`config.mk`:
```
export PLATFORM = ihp-sg13g2
export DESIGN_NAME = uwire_rx_deser_flat
export DESIGN_NICKNAME = d
export VERILOG_FILES = /design/src/rtl/uwire_rx_deser_if.sv /design/src/rtl/uwire_rx_deser.sv /design/src/flat_wrapper.sv
export SDC_FILE = /design/constraint.sdc
export NUM_CORES = 1
export LEC_CHECK = 0
export ABC_CLOCK_PERIOD_IN_PS = 1900
export CORE_MARGIN = 25
export CORE_UTILIZATION = 55
export DETAILED_ROUTE_END_ITERATION = 8
export DONT_BUFFER_PORTS = 1
export PLACE_DENSITY = 0.71
export SKIP_LAST_GASP = 1
export SYNTH_ARGS = -nofsm -noshare
export SYNTH_HDL_FRONTEND = slang
export SYNTH_SLANG_ARGS = --single-unit
```
`constraint.sdc`:
```
create_clock -name clk -period 1.9 [get_ports clk]
set_input_delay 0.19 -clock clk [delete_from_list [all_inputs] [get_ports clk]]
set_output_delay 0.19 -clock clk [all_outputs]
set_load 0.1 [all_outputs]
```
`src/rtl/uwire_rx_deser_if.sv`:
```
// Bus-side handshake bundle for the 93xx read-data deserialiser.
// master = bus-decode logic, slave = deserialiser.
interface uwire_rx_deser_if #(
  parameter int DATA_W = 16
);
  logic              start;
  logic              busy;
  logic [DATA_W-1:0] rd_data;
  logic              rd_valid;
  logic              rd_ack;
  logic              overrun;
  logic              dummy_err;

  modport master (
    output start, rd_ack,
    input  busy, rd_data, rd_valid, overrun, dummy_err
  );

  modport slave (
    input  start, rd_ack,
    output busy, rd_data, rd_valid, overrun, dummy_err
  );
endinterface

```
`src/rtl/uwire_rx_deser.sv`:
```
// 93xx serial-EEPROM read-data deserialiser: generates SK, samples DO at
// the end of each SK high phase, assembles an MSB-first word and hands it
// to the bus side with a valid/ack handshake. All outputs are registered.
module uwire_rx_deser #(
  parameter int DATA_W    = 16,
  parameter int CLK_DIV   = 4,
  parameter int DUMMY_BIT = 1
) (
  input  logic clk,
  input  logic rst,
  input  logic sdi,
  output logic sclk,
  uwire_rx_deser_if.slave bus
);
  localparam int NB = DUMMY_BIT + DATA_W;
  localparam int CW = $clog2(NB + 1);
  localparam logic [7:0]    DIV_LAST = 8'(CLK_DIV - 1);
  localparam logic [CW-1:0] BIT_LAST = CW'(NB - 1);

  typedef enum logic [1:0] {IDLE, SK_LO, SK_HI} state_t;

  state_t            state;
  logic [7:0]        div;
  logic [CW-1:0]     bit_cnt;
  // Only DATA_W-1 bits need storage: the last bit comes straight from sdi.
  logic [DATA_W-2:0] shift;
  logic [DATA_W-1:0] word_nxt;
  logic              is_dummy;

  assign word_nxt = {shift, sdi};
  assign is_dummy = (DUMMY_BIT != 0) && (bit_cnt == '0);

  // Sequencer, shifter and bus-side handshake in one registered block.
  always_ff @(posedge clk or posedge rst) begin
    if (rst) begin
      state         <= IDLE;
      div           <= '0;
      bit_cnt       <= '0;
      shift         <= '0;
      sclk          <= 1'b0;
      bus.busy      <= 1'b0;
      bus.rd_data   <= '0;
      bus.rd_valid  <= 1'b0;
      bus.overrun   <= 1'b0;
      bus.dummy_err <= 1'b0;
    end else begin
      // Consumer ack; a completion on this same edge overrides it below.
      if (bus.rd_ack && bus.rd_valid) bus.rd_valid <= 1'b0;
      case (state)
        IDLE: begin
          if (bus.start) begin
            state         <= SK_LO;
            bus.busy      <= 1'b1;
            div           <= '0;
            bit_cnt       <= '0;
            bus.overrun   <= 1'b0;
            bus.dummy_err <= 1'b0;
          end
        end
        SK_LO: begin
          if (div == DIV_LAST) begin
            div   <= '0;
            sclk  <= 1'b1;
            state <= SK_HI;
          end else begin
            div <= div + 8'd1;
          end
        end
        SK_HI: begin
          if (div == DIV_LAST) begin
            div     <= '0;
            sclk    <= 1'b0;
            bit_cnt <= bit_cnt + CW'(1);
            // The leading dummy bit is checked but never enters the word.
            if (is_dummy) begin
              if (sdi) bus.dummy_err <= 1'b1;
            end else begin
              shift <= word_nxt[DATA_W-2:0];
            end
            if (bit_cnt == BIT_LAST) begin
              state        <= IDLE;
              bus.busy     <= 1'b0;
              bus.rd_data  <= word_nxt;
              bus.rd_valid <= 1'b1;
              if (bus.rd_valid && !bus.rd_ack) bus.overrun <= 1'b1;
            end else begin
              state <= SK_LO;
            end
          end else begin
            div <= div + 8'd1;
          end
        end
        default: state <= IDLE;
      endcase
    end
  end
endmodule

```
`src/flat_wrapper.sv`:
```
// flat-port wrapper written by rule: the top's interface ports become plain ports
module uwire_rx_deser_flat 
#(
  parameter int DATA_W    = 16,
  parameter int CLK_DIV   = 4,
  parameter int DUMMY_BIT = 1
)
  (clk, rst, sdi, sclk, bus_start, bus_rd_ack, bus_busy, bus_rd_data, bus_rd_valid, bus_overrun, bus_dummy_err);
  uwire_rx_deser_if #(.DATA_W(DATA_W)) bus_i ();
  input  logic clk;
  input  logic rst;
  input  logic sdi;
  output logic sclk;
  input wire logic [$bits(bus_i.start)-1:0] bus_start;
  input wire logic [$bits(bus_i.rd_ack)-1:0] bus_rd_ack;
  output wire logic [$bits(bus_i.busy)-1:0] bus_busy;
  output wire logic [$bits(bus_i.rd_data)-1:0] bus_rd_data;
  output wire logic [$bits(bus_i.rd_valid)-1:0] bus_rd_valid;
  output wire logic [$bits(bus_i.overrun)-1:0] bus_overrun;
  output wire logic [$bits(bus_i.dummy_err)-1:0] bus_dummy_err;
  assign bus_i.start = bus_start;
  assign bus_i.rd_ack = bus_rd_ack;
  assign bus_busy = bus_i.busy;
  assign bus_rd_data = bus_i.rd_data;
  assign bus_rd_valid = bus_i.rd_valid;
  assign bus_overrun = bus_i.overrun;
  assign bus_dummy_err = bus_i.dummy_err;
  uwire_rx_deser #(.DATA_W(DATA_W), .CLK_DIV(CLK_DIV), .DUMMY_BIT(DUMMY_BIT)) u_core (.clk(clk), .rst(rst), .sdi(sdi), .sclk(sclk), .bus(bus_i));
endmodule
```
# Word level (Yosys, flattened, before mapping)
# Cells that the tools add are included.
[op_classes]
eq_ne = 11
n_addsub = 2
n_mux = 31
bitwise_logic = 1
reduce_logical = 18
[ops]
columns = ["op", "n"]
rows = [
  ["$mux W1", 17],
  ["$mux W8", 2],
  ["$pmux W8 S2", 1],
  ["$reduce_and A3 Y1", 5],
  ["$mux W5", 2],
  ["$ne A2 B1 Y1 const B", 5],
  ["$pmux W5 S2", 1],
  ["$reduce_and A5 Y1", 2],
  ["$add A8 B1 Y8 const B", 1],
  ["$eq A8 B2 Y1 const B", 1],
  ["$pmux W1 S2", 4],
  ["$mux W2", 3],
  ["$pmux W2 S3", 1],
  ["$reduce_bool A2 Y1", 3],
  ["$add A5 B1 Y5 const B", 1],
  ["$eq A5 B5 Y1 const B", 1],
  ["$logic_not A5 Y1", 1],
  ["$ne A2 B2 Y1 const B", 2],
  ["$reduce_and A4 Y1", 1],
  ["$eq A2 B1 Y1 const B", 1],
  ["$eq A2 B2 Y1 const B", 1],
  ["$logic_and A1 B1 Y1", 2],
  ["$logic_not A2 Y1", 1],
  ["$reduce_and A2 Y1", 1],
  ["3 further kinds", 3],
]
[totals]
inputBits = 5
register_bits = 51
out_inout_bits = 21
word_cells = 73

# Logic depth before layout (Yosys ltp)
# Gate-level depths: netlist of the first run.
[depth]
word_depth = 6
mapped_depth = 8
depth_no_buf = 4

# Worst setup path after synthesis of the first run
# OpenSTA, ideal clock, no wires.
[synth_timing]
kind = "register to register"
from = "register u_core.div[4]"
to = "register u_core.shift[1]"
synth_period_minus_slack_ps = 1288
arrival_ps = 1166
path_stages_with_launch = 8
path_buffers = 3
setup_time_ps = 122
setup_slack_ps = 612
required_time_ps = 1778
cell_sequence = "dfrbpq_1 > or4_1 > nor4_2 > buf_8 > nor2b_2 > buf_8 > buf_16 > mux2_1"
[synth_via]
elab_chain_cells = 2
[synth_lines]
columns = ["element", "line", "text"]
rows = [
  ["start, declared", "uwire_rx_deser.sv:23", "logic [7:0] div;"],
  ["start signal, assigned", "uwire_rx_deser.sv:66", "div <= div + 8'd1;"],
  ["start signal, assigned", "uwire_rx_deser.sv:90", "div <= div + 8'd1;"],
  ["$eq A8 B2 Y1", "uwire_rx_deser.sv:70", "if (div == DIV_LAST) begin"],
  ["$reduce_and A3 Y1 (no line)", "-", ""],
  ["end signal, assigned", "uwire_rx_deser.sv:78", "shift <= word_nxt[DATA_W-2:0];"],
  ["end, declared", "uwire_rx_deser.sv:26", "logic [DATA_W-2:0] shift;"],
]
# Every way passes these cells.
# A chain may end at the register's enable or synchronous reset.

# Worst setup path after layout of the first run
[layout_timing]
from = "register u_core.div[4]"
to = "register u_core.bus.rd_data[12] (netlist name)"
[layout_via]
elab_chain_cells = 2
[layout_lines]
columns = ["element", "line"]
rows = [
  ["$eq A8 B2 Y1", "uwire_rx_deser.sv:70"],
  ["$reduce_and A3 Y1 (no line)", "-"],
]
# Every way passes these cells.

==> results of run 1 <==
-- logic make-up after synthesis --
logic type	count (synthesis)	share of synthesized area
simple gates	67	0.148
compound gates	26	0.0586
mux	35	0.149
buf+inv	22	0.0536
xor+xnor	4	0.0134
flops	51	0.577
-- worst max-delay path by stage --
stage / end / slack [ps]
2_1_floorplan: u_core.bit_cnt[0] / 610
3_3_place_gp: u_core.bus.rd_data[2] / 420
3_5_place_dp: u_core.bus.rd_data[3] / 360
4_1_cts: u_core.bus.rd_data[1] / 360
5_1_grt: u_core.bus.rd_data[11] / 260
6_report: u_core.bus.rd_data[12] / 360
-- layer usage --
| layer | global-route usage | share of wire | vias to the layer above |
|---|---|---|---|
| Metal4 | 0.000707 | 0.019 | 0 |
| Metal2 | 0.120 | 0.53 | 740 |
| Metal3 | 0.0730 | 0.45 | 25 |
| Metal1 | - | - | 800 |
| Metal5 | 0 | 0 | - |
-- placed cells by master, fill, tap and decap left out --
cell,Yosys,final
a21oi_1,14,14
a221oi_1,3,3
a22oi_1,1,1
and2_1,4,4
and3_1,1,1
and4_1,3,3
and4_2,2,2
buf_1,5,12
buf_2,0,4
buf_4,1,9
dfrbpq_1,51,51
inv_1,12,17
mux2_1,28,28
mux2_2,7,7
nand2_1,12,12
nand2b_1,4,4
nand3_1,6,6
nand3b_1,1,1
nand4_1,6,6
nor2_1,12,12
nor2b_1,5,5
nor2b_2,1,1
nor3_1,2,2
nor4_1,4,4
nor4_2,1,1
o21ai_1,8,8
or2_1,2,2
or4_1,1,1
xnor2_1,2,2
xor2_1,2,2
-- registers in the layout, summed over array words and instances, names as in the netlist --
signal	count
u_core.bit_cnt	5
u_core.bus.busy	1
u_core.bus.dummy_err	1
u_core.bus.overrun	1
u_core.bus.rd_data	16
u_core.bus.rd_valid	1
u_core.div	8
u_core.sclk	1
u_core.shift	15
u_core.state	2
-- per-stage QoR --
step	cell area [um2]	utilization	worst slack [ps]	hold WS [ps]	power (mW)
after floorplan	4330	-	610	291	1.98
after global placement	4290	0.562	422	307	2.05
after detailed placement	4290	0.562	362	310	2.07
after CTS	4450	0.582	358	76.7	2.47
after global routing	4450	0.582	261	66.3	2.56
final	4450	0.582	358	83.6	2.46
-- area by class of cell --
class                   instances  share of cell area
multi-input cells             132               0.360
clock buffers                   9              0.0294
flip-flops and latches         51               0.562
repair buffers                 16              0.0277
clock inverters                 5             0.00612
inverters                      12              0.0147
-- power groups by stage --
stage	Combinational, mW	Clock, mW	Sequential (mW)
6_report	0.372	0.408	1.68
5_1_grt	0.414	0.456	1.69
4_1_cts	0.370	0.418	1.68
3_5_place_dp	0.365	0	1.70
3_3_place_gp	0.352	0	1.69
2_1_floorplan	0.304	0	1.67
==> out/metrics.yaml, run 1 <==
worst_hold_path:
  hp-class: "primary input to flop"
  holdPathEnd: "u_core.bus.dummy_err"
  min_path_cells: 2
  hp-start: "sdi"
cts:
  htree_levels: 3
  cts_tree: "built"
  cts_resized: 0
  root_buffer: "buf_4"
  numCtsBuffers: 9
  cts_hold_buf: 0
  clockBufferDepth: 2
  cts_setup_buffers: 0
  clock-sinks: 51
  clk_pin_slew_ps: 50
  clkLatencyLatePin_ps: 230
flow_run:
  cap_violations: 0
timing:
  fin_crit_sh: 0.812
  rsz0062_at_grt: "false"
  setup_tns_ps: 0
  fanout_violations: 0
  finalMaxSlewViolations: 0
  fmax_mhz: 649
  final-setup-viol-count: 0
  worstMarginPinSlew_ps: 464
  max_slew_margin: 0.815
  period_needed_ps: 1540
  fin_worst_skew_ps: 7.02
  hold_violations: 0
routing:
  wl_per_cell_um: 28.6
  drt_pass1_iterations: 4
  route.detailed.drc: 0
  via_count: 1565
  totalWireLength_mm: 6.44
  wl_metal2_mm: 3.40
  metal4_length_um: 124
  viasPerCell: 6.96
  drtIter0Drc: 157
  wl_metal3_mm: 2.91
  ant_nets: 0
die:
  die_h_um: 139
  tap_cells: 0
  die-area_um2: 19300
  fp.dieW_um: 139
  pin_count: 26
  initial_core_util: 0.567
  core-area_um2: 7640
  core.rowCount: 23
cells_and_area:
  nFillCells: 377
  multiInputGateArea_um2: 1600
  fin_nets: 227
  seqCellArea_um2: 2500
  layout-drive-gt1-share: 0.107
  diodes: 0
  syn_to_final_growth_pct: 2.64
  stdcell_count: 225
pwr:
  clockPowerShare: 0.166
  power_switching_mw: 0.560
  ir_drop_mv: 3.29
  powerDensity_nw_per_um2: 553
  switching_share: 0.228
  seqPwrFrac: 0.683
  comb_power_share: 0.151
  p_leak_nw: 223
  internal_power_mw: 1.90
critical_path:
  worstPathArrival_ps: 1650
  rr_startpoint: "u_core.div[4]"
  crit_family: "simple AND/OR/NAND/NOR gates"
  rr_worst_depth: 5
  slowest_stage: "nor2b_1"
  crit_start: "u_core.div[4]"
  worst-path-buf-inv: 1
  crit_chain: "or4_1 -> nor4_2 -> nor2b_1 -> buf_1 -> mux2_1"
  critical_path.startpoint_type: "flop"
  reg2reg_to: "u_core.bus.rd_data[12]"
  worst-path-stages: 5
  regToRegSetupSlack_ps: 360
  cp.required_ps: 2010
  worst-path-max-fanout: 8
  crit_path_max_incr_delay_ps: 300
  end_kind: "flop"
  path_class: "flop to flop"
logic_synthesis:
  yosys_warnings: 1
  synth_cell_types: 31
  synth_top_area_frac: 0.577
  synth-seq-area-share: 0.577
  yosysTopAreaCell: "dfrbpq_1"
  synthTopCellsByCount: "dfrbpq_1 (51), mux2_1 (28), a21oi_1 (14)"
  synthCells: 205
  ys.flop_type: "dfrbpq_1"
  synth_area_per_cell_um2: 21.1
  synth_most_common_cell: "dfrbpq_1"
  ys_seq_elements: 51
  ys_top_cells_by_area: "dfrbpq_1 (58%), mux2_1 (12%), mux2_2 (3.2%)"
  postSynthNetCount: 210
  synthesis.area_um2: 4330
global_routing:
  grt_usage: 0.0472
  grt_max_degree: 9
  grt-ovfl-total: 0
  antenna_found_initial: 0
  grt_pass1_vias: 1584
  grt_pass1_wl_mm: 10.3
run_status:
  status: "finished, final reports clean"
placed_design:
  gp_congestion: 0.500
  dp_cells: 211
  dp_hpwl_mm: 4.90
  port_buffers: 0
(Power assumes the default switching activity.)
==> run 2, diff against run 1 <==
ABC_AREA = 1   (was unset)
ABC_CLOCK_PERIOD_IN_PS = 1400   (was 1900)
PLACE_DENSITY = 0.74   (was 0.71)
clock period = 1.4 ns   (was 1.9 ns; I/O delays follow)
==> run 2 against run 1 <==
Sequential power increased by 15%. Register-to-register slack got worse by 140 ps. Core utilization increased by 4.1 points. Clock skew increased by 0.50 ps. Maximum frequency increased by 30%. Worst setup slack got worse by 140 ps. Sequential cell count unchanged. Count of clock-buffer cells in the layout unchanged. Combinational power decreased by 90%.
==> out/metrics.yaml, run 2 <==
global_routing:
  grt_pass1_wl_mm: 9.88
  grt_max_degree: 9
  use_metal4: 0
  use_metal3: 0.0779
  metal2_usage: 0.122
  grt_usage: 0.0489
  antenna_found_initial: 0
  grt-ovfl-total: 0
  grt_pass1_vias: 1664
  top_usage_layer: "Metal2"
timing:
  max_slew_margin: 0.826
  rsz0062_at_grt: "false"
  whs_ps: 34.8
  fmax_mhz: 845
  fin_crit_sh: 0.845
  final-setup-viol-count: 0
  setup_tns_ps: 0
  finalMaxSlewViolations: 0
  fanout_violations: 0
  hold_violations: 0
  setup_ws_ps: 217
  period_needed_ps: 1180
  fin_worst_skew_ps: 7.52
  worstMarginPinSlew_ps: 436
cells_and_area:
  syn_to_final_growth_pct: 8.84
  layout_commonest_cell: "dfrbpq_1"
  fin_util: 0.623
  largest_register_ffs: 16
  regMostFlops: "u_core.bus.rd_data"
  diodes: 0
  mostFrequentLayoutCells: "dfrbpq_1 (51), nand2_1 (47), inv_1 (41), o21ai_1 (38), buf_1 (37)"
  nFillCells: 387
  stdcell_count: 287
  biggestRegsByFlops: "u_core.bus.rd_data (16), u_core.shift (15), u_core.div (8)"
  layout-drive-gt1-share: 0.0801
  final_area_um2: 4400
  fin_nets: 289
worst_hold_path:
  hp-class: "primary input to flop"
die:
  fp.dieW_um: 136
  tap_cells: 0
  die-area_um2: 18400
  pin_count: 26
  core-area_um2: 7070
  die_h_um: 136
  initial_core_util: 0.572
  core.rowCount: 22
critical_path:
  worstPathArrival_ps: 1300
  end_kind: "flop"
  path_class: "flop to flop"
  critical_path.startpoint_type: "flop"
  worst-path-max-fanout: 8
  cp.required_ps: 1520
  crit_chain: "nand2_2 -> inv_2 -> nand2_2 -> nor2_2 -> nand3_1 -> buf_1 -> mux2_1"
  cpMostUsedCell: "nand2_2"
  slowest_stage: "dfrbpq_1"
  crit_path_max_incr_delay_ps: 220
  crit_family: "simple AND/OR/NAND/NOR gates"
  worst-path-buf-inv: 2
placed_design:
  gp_congestion: 0.503
  postPlaceCellArea_um2: 4240
  dp_cells: 273
  place_ws_ps: 232
  dp_hpwl_mm: 4.70
  port_buffers: 0
logic_synthesis:
  ys_top_cells_by_area: "dfrbpq_1 (62%), o21ai_1 (8.5%), nand2_1 (8.4%)"
  synth-seq-area-share: 0.618
  yosysTopAreaCell: "dfrbpq_1"
  synth_most_common_cell: "dfrbpq_1"
  yosys_warnings: 1
  synth_cell_types: 19
  ys_seq_elements: 51
  synth_top_area_frac: 0.618
  synthTopCellsByCount: "dfrbpq_1 (51), nand2_1 (47), o21ai_1 (38)"
  synthCells: 240
  postSynthNetCount: 245
  ys.flop_type: "dfrbpq_1"
  synth_area_per_cell_um2: 16.9
  synthesis.area_um2: 4040
cts:
  cts_hold_buf: 0
  clk_pin_slew_ps: 50
  cts_setup_buffers: 0
  cts_resized: 0
  cts_tree: "built"
  root_buffer: "buf_4"
  numCtsBuffers: 9
  clkLatencyLatePin_ps: 230
  clockBufferDepth: 2
  htree_levels: 3
  clock-sinks: 51
routing:
  viasPerCell: 5.56
  drt_pass1_iterations: 4
  drtIter0Drc: 82
  wl_per_cell_um: 20.7
  via_count: 1597
  totalWireLength_mm: 5.94
  ant_nets: 0
  route.detailed.drc: 0
run_status:
  status: "finished, final reports clean"
pwr:
  powerDensity_nw_per_um2: 571
  p_leak_nw: 180
  total_power_mw: 2.51
  ir_drop_mv: 6.06
flow_run:
  cap_violations: 0
## run 2: routing by layer
metal   share of wire  up-vias  wire (um)
Metal1              -      892          -
Metal2           0.55      701       3250
Metal3           0.45        4       2640
Metal4         0.0081        0         48
Metal5              0        -          0
## run 2: layout make-up
type / count / area, um2 / area share
inverters: 39 / 218 / 0.0495
flip-flops and latches: 51 / 2500 / 0.568
repair buffers: 40 / 296 / 0.0672
clock inverters: 5 / 27.2 / 0.00618
clock buffers: 9 / 131 / 0.0297
multi-input cells: 143 / 1230 / 0.280
## run 2: cell families (layout without fill, tap and decap cells)
logic type      count (synthesis)  after routing  synth area share
xor+xnor                        1              1           0.00359
flops                          51             51             0.618
buf+inv                        46             93            0.0776
compound gates                 54             54             0.122
simple gates                   87             87             0.175
mux                             1              1           0.00449
## run 2: report_power, final
group | switching [mW] | internal, mW | total (mW)
clock | 0.302 | 0.247 | 0.550
sequential | 0.000754 | 1.93 | 1.93
combinational | 0.0307 | 0.00674 | 0.0375
total | 0.334 | 2.18 | 2.51
## run 2: worst paths after layout
check / start / slack [ps] / depth (start not counted) / endpoint
setup / recovery: u_core.div[0] / 220 / 7 / u_core.bus.rd_data[15]
hold / removal: sdi / 30 / 2 / u_core.shift[0]
setup reg to reg: u_core.div[0] / 220 / 7 / u_core.bus.rd_data[15]
hold reg to reg: u_core.bus.rd_data[14] / 290 / 2 / u_core.bus.rd_data[14]
max in group asynchronous: rst / 800 / 3 / u_core.bus.rd_data[13]
min in group asynchronous: rst / 200 / 1 / u_core.bit_cnt[3]
## run 2: worst reg2reg max path, stage by stage, from the launching register on
cell      delay, ps
dfrbpq_1        220
nand2_2          80
inv_2            40
nand2_2          40
nor2_2          120
nand3_1         220
buf_1           190
mux2_1          150
==> run 3, diff against run 2 <==
ABC_AREA = 0   (was 1)
ABC_CLOCK_PERIOD_IN_PS = 1000   (was 1400)
clock period = 1 ns   (was 1.4 ns; I/O delays follow)
==> run 3 against run 2 <==
The flow now finishes with violations (setup timing). Hold slack got worse by 0.80 ps. First-iteration DRC count increased to 2.6 times the previous value. Sequential power increased by 58%. Critical endpoint is now u_core.shift[14].
==> out/metrics.yaml, run 3 (same netlist as run 1, synthesis figures left out) <==
timing:
  finalMaxSlewViolations: 0
  fin_worst_skew_ps: 6.53
  setup_tns_ps: -4900
  setup_ws_ps: -162
  fanout_violations: 0
  rsz0062_at_grt: "true"
  fin_crit_sh: 1.16
  worstMarginPinSlew_ps: 226
  fmax_mhz: 861
  max_slew_margin: 0.910
  final-setup-viol-count: 42
  whs_ps: 34.0
  hold_violations: 0
  period_needed_ps: 1160
worst_hold_path:
  hp-class: "primary input to flop"
  min_path_cells: 2
global_routing:
  grt_max_degree: 9
  grt-ovfl-total: 0
  grt_usage: 0.0582
  grt_pass1_wl_mm: 12.8
  antenna_found_initial: 0
  grt_pass1_vias: 1968
cells_and_area:
  regMostFlops: "u_core.bus.rd_data"
  stdcell_count: 305
  syn_to_final_growth_pct: 24.2
  layout-drive-gt1-share: 0.289
  layout_commonest_cell: "dfrbpq_1"
  nFillCells: 331
  largest_register_ffs: 16
  fin_nets: 305
  mostFrequentLayoutCells: "dfrbpq_1 (48), buf_1 (42), buf_2 (40), mux2_1 (28), inv_1 (15)"
  seqCellArea_um2: 2500
  biggestRegsByFlops: "u_core.bus.rd_data (16), u_core.shift (15), u_core.div (8)"
  diodes: 0
  multiInputGateArea_um2: 1680
routing:
  drt_pass1_iterations: 4
  ant_nets: 0
  wl_metal3_mm: 3.05
  via_count: 1905
  wl_metal2_mm: 4.49
  wl_per_cell_um: 25.8
  viasPerCell: 6.25
  route.detailed.drc: 0
  drtIter0Drc: 214
  metal4_length_um: 347
  totalWireLength_mm: 7.88
pwr:
  ir_drop_mv: 9.69
  p_leak_nw: 181
  total_power_mw: 5.11
  powerDensity_nw_per_um2: 949
die:
  fp.dieW_um: 139
  die_h_um: 139
  initial_core_util: 0.567
  pin_count: 26
  tap_cells: 0
  core.rowCount: 23
  core-area_um2: 7640
  die-area_um2: 19300
run_status:
  status: "complete, but fails checks"
  violations: "setup timing"
critical_path:
  path_class: "flop to flop"
  cp.required_ps: 1110
  crit_path_max_incr_delay_ps: 220
  critical_path.startpoint_type: "flop"
  worstPathArrival_ps: 1280
  rr_worst_depth: 5
  worst-path-max-fanout: 3
  end_kind: "flop"
  crit_chain: "or4_1 -> nor4_2 -> nor2b_2 -> buf_2 -> mux2_2"
  slowest_stage: "or4_1"
cts:
  root_buffer: "buf_4"
  clk_pin_slew_ps: 50
  numCtsBuffers: 9
  clock-sinks: 51
  clkLatencyLatePin_ps: 230
  htree_levels: 3
  cts_tree: "built"
  clockBufferDepth: 2
flow_run:
  cap_violations: 0
placed_design:
  place_ws_ps: -177
  dp_cells: 281
  gp_congestion: 0.506
  dp_hpwl_mm: 5.91
  port_buffers: 0
[run 3: critical path: cells and delay by family, from the launching register on]
| family | cells | cell delay, ps |
|---|---|---|
| DFF | 1 | 190 |
| buffers and inverters | 1 | 130 |
| muxes | 1 | 180 |
| and+or+nand+nor | 3 | 550 |
[run 3: layout make-up]
cell class                      count  share of cell area
Clock buffer                       11              0.0270
Clock inverter                      5             0.00506
Inverter                           12              0.0128
Multi-Input combinational cell    132               0.312
Sequential cell                    51               0.465
Timing Repair Buffer               94               0.178
[run 3: through the flow]
stage / utilization / area [um2]
after global placement: 0.646 / 4930
after floorplan: - / 4370
after global routing: 0.704 / 5380
after CTS: 0.688 / 5250
final: 0.704 / 5380
after detailed placement: 0.646 / 4930
[run 3: per-layer routing]
metal / GRT usage / up-vias / share of wire
Metal1: - / 963 / -
Metal2: 0.161 / 887 / 0.57
Metal3: 0.0793 / 55 / 0.39
Metal4: 0.00283 / 0 / 0.044
Metal5: 0 / - / 0
[run 3: final timing paths]
kind	endpoint	startpoint	slack, ps
max	u_core.shift[14]	u_core.div[7]	-160
min	u_core.bit_cnt[2]	bus_start	30
max reg2reg	u_core.shift[14]	u_core.div[7]	-160
min reg2reg	u_core.bus.dummy_err	u_core.bus.dummy_err	300
max in group asynchronous	u_core.state[1]	rst	610
min in group asynchronous	u_core.bus.dummy_err	rst	50
[run 3: power by group]
group	internal [mW]	total (mW)	switching (mW)
Sequential	2.99	3.05	0.0642
Clock	0.369	0.807	0.438
Combinational	0.547	1.25	0.700
[run 3: what timing repair did]
| item | CTS | global route |
|---|---|---|
| gates resized for setup | 21 | 23 |
| pin swaps | 6 | 9 |
| setup buffers | 1 | 6 |
| hold endpoints to repair | 2 | 1 |
| endpoints found under the setup margin | 50 | 50 |
| hold buffers | 2 | 1 |
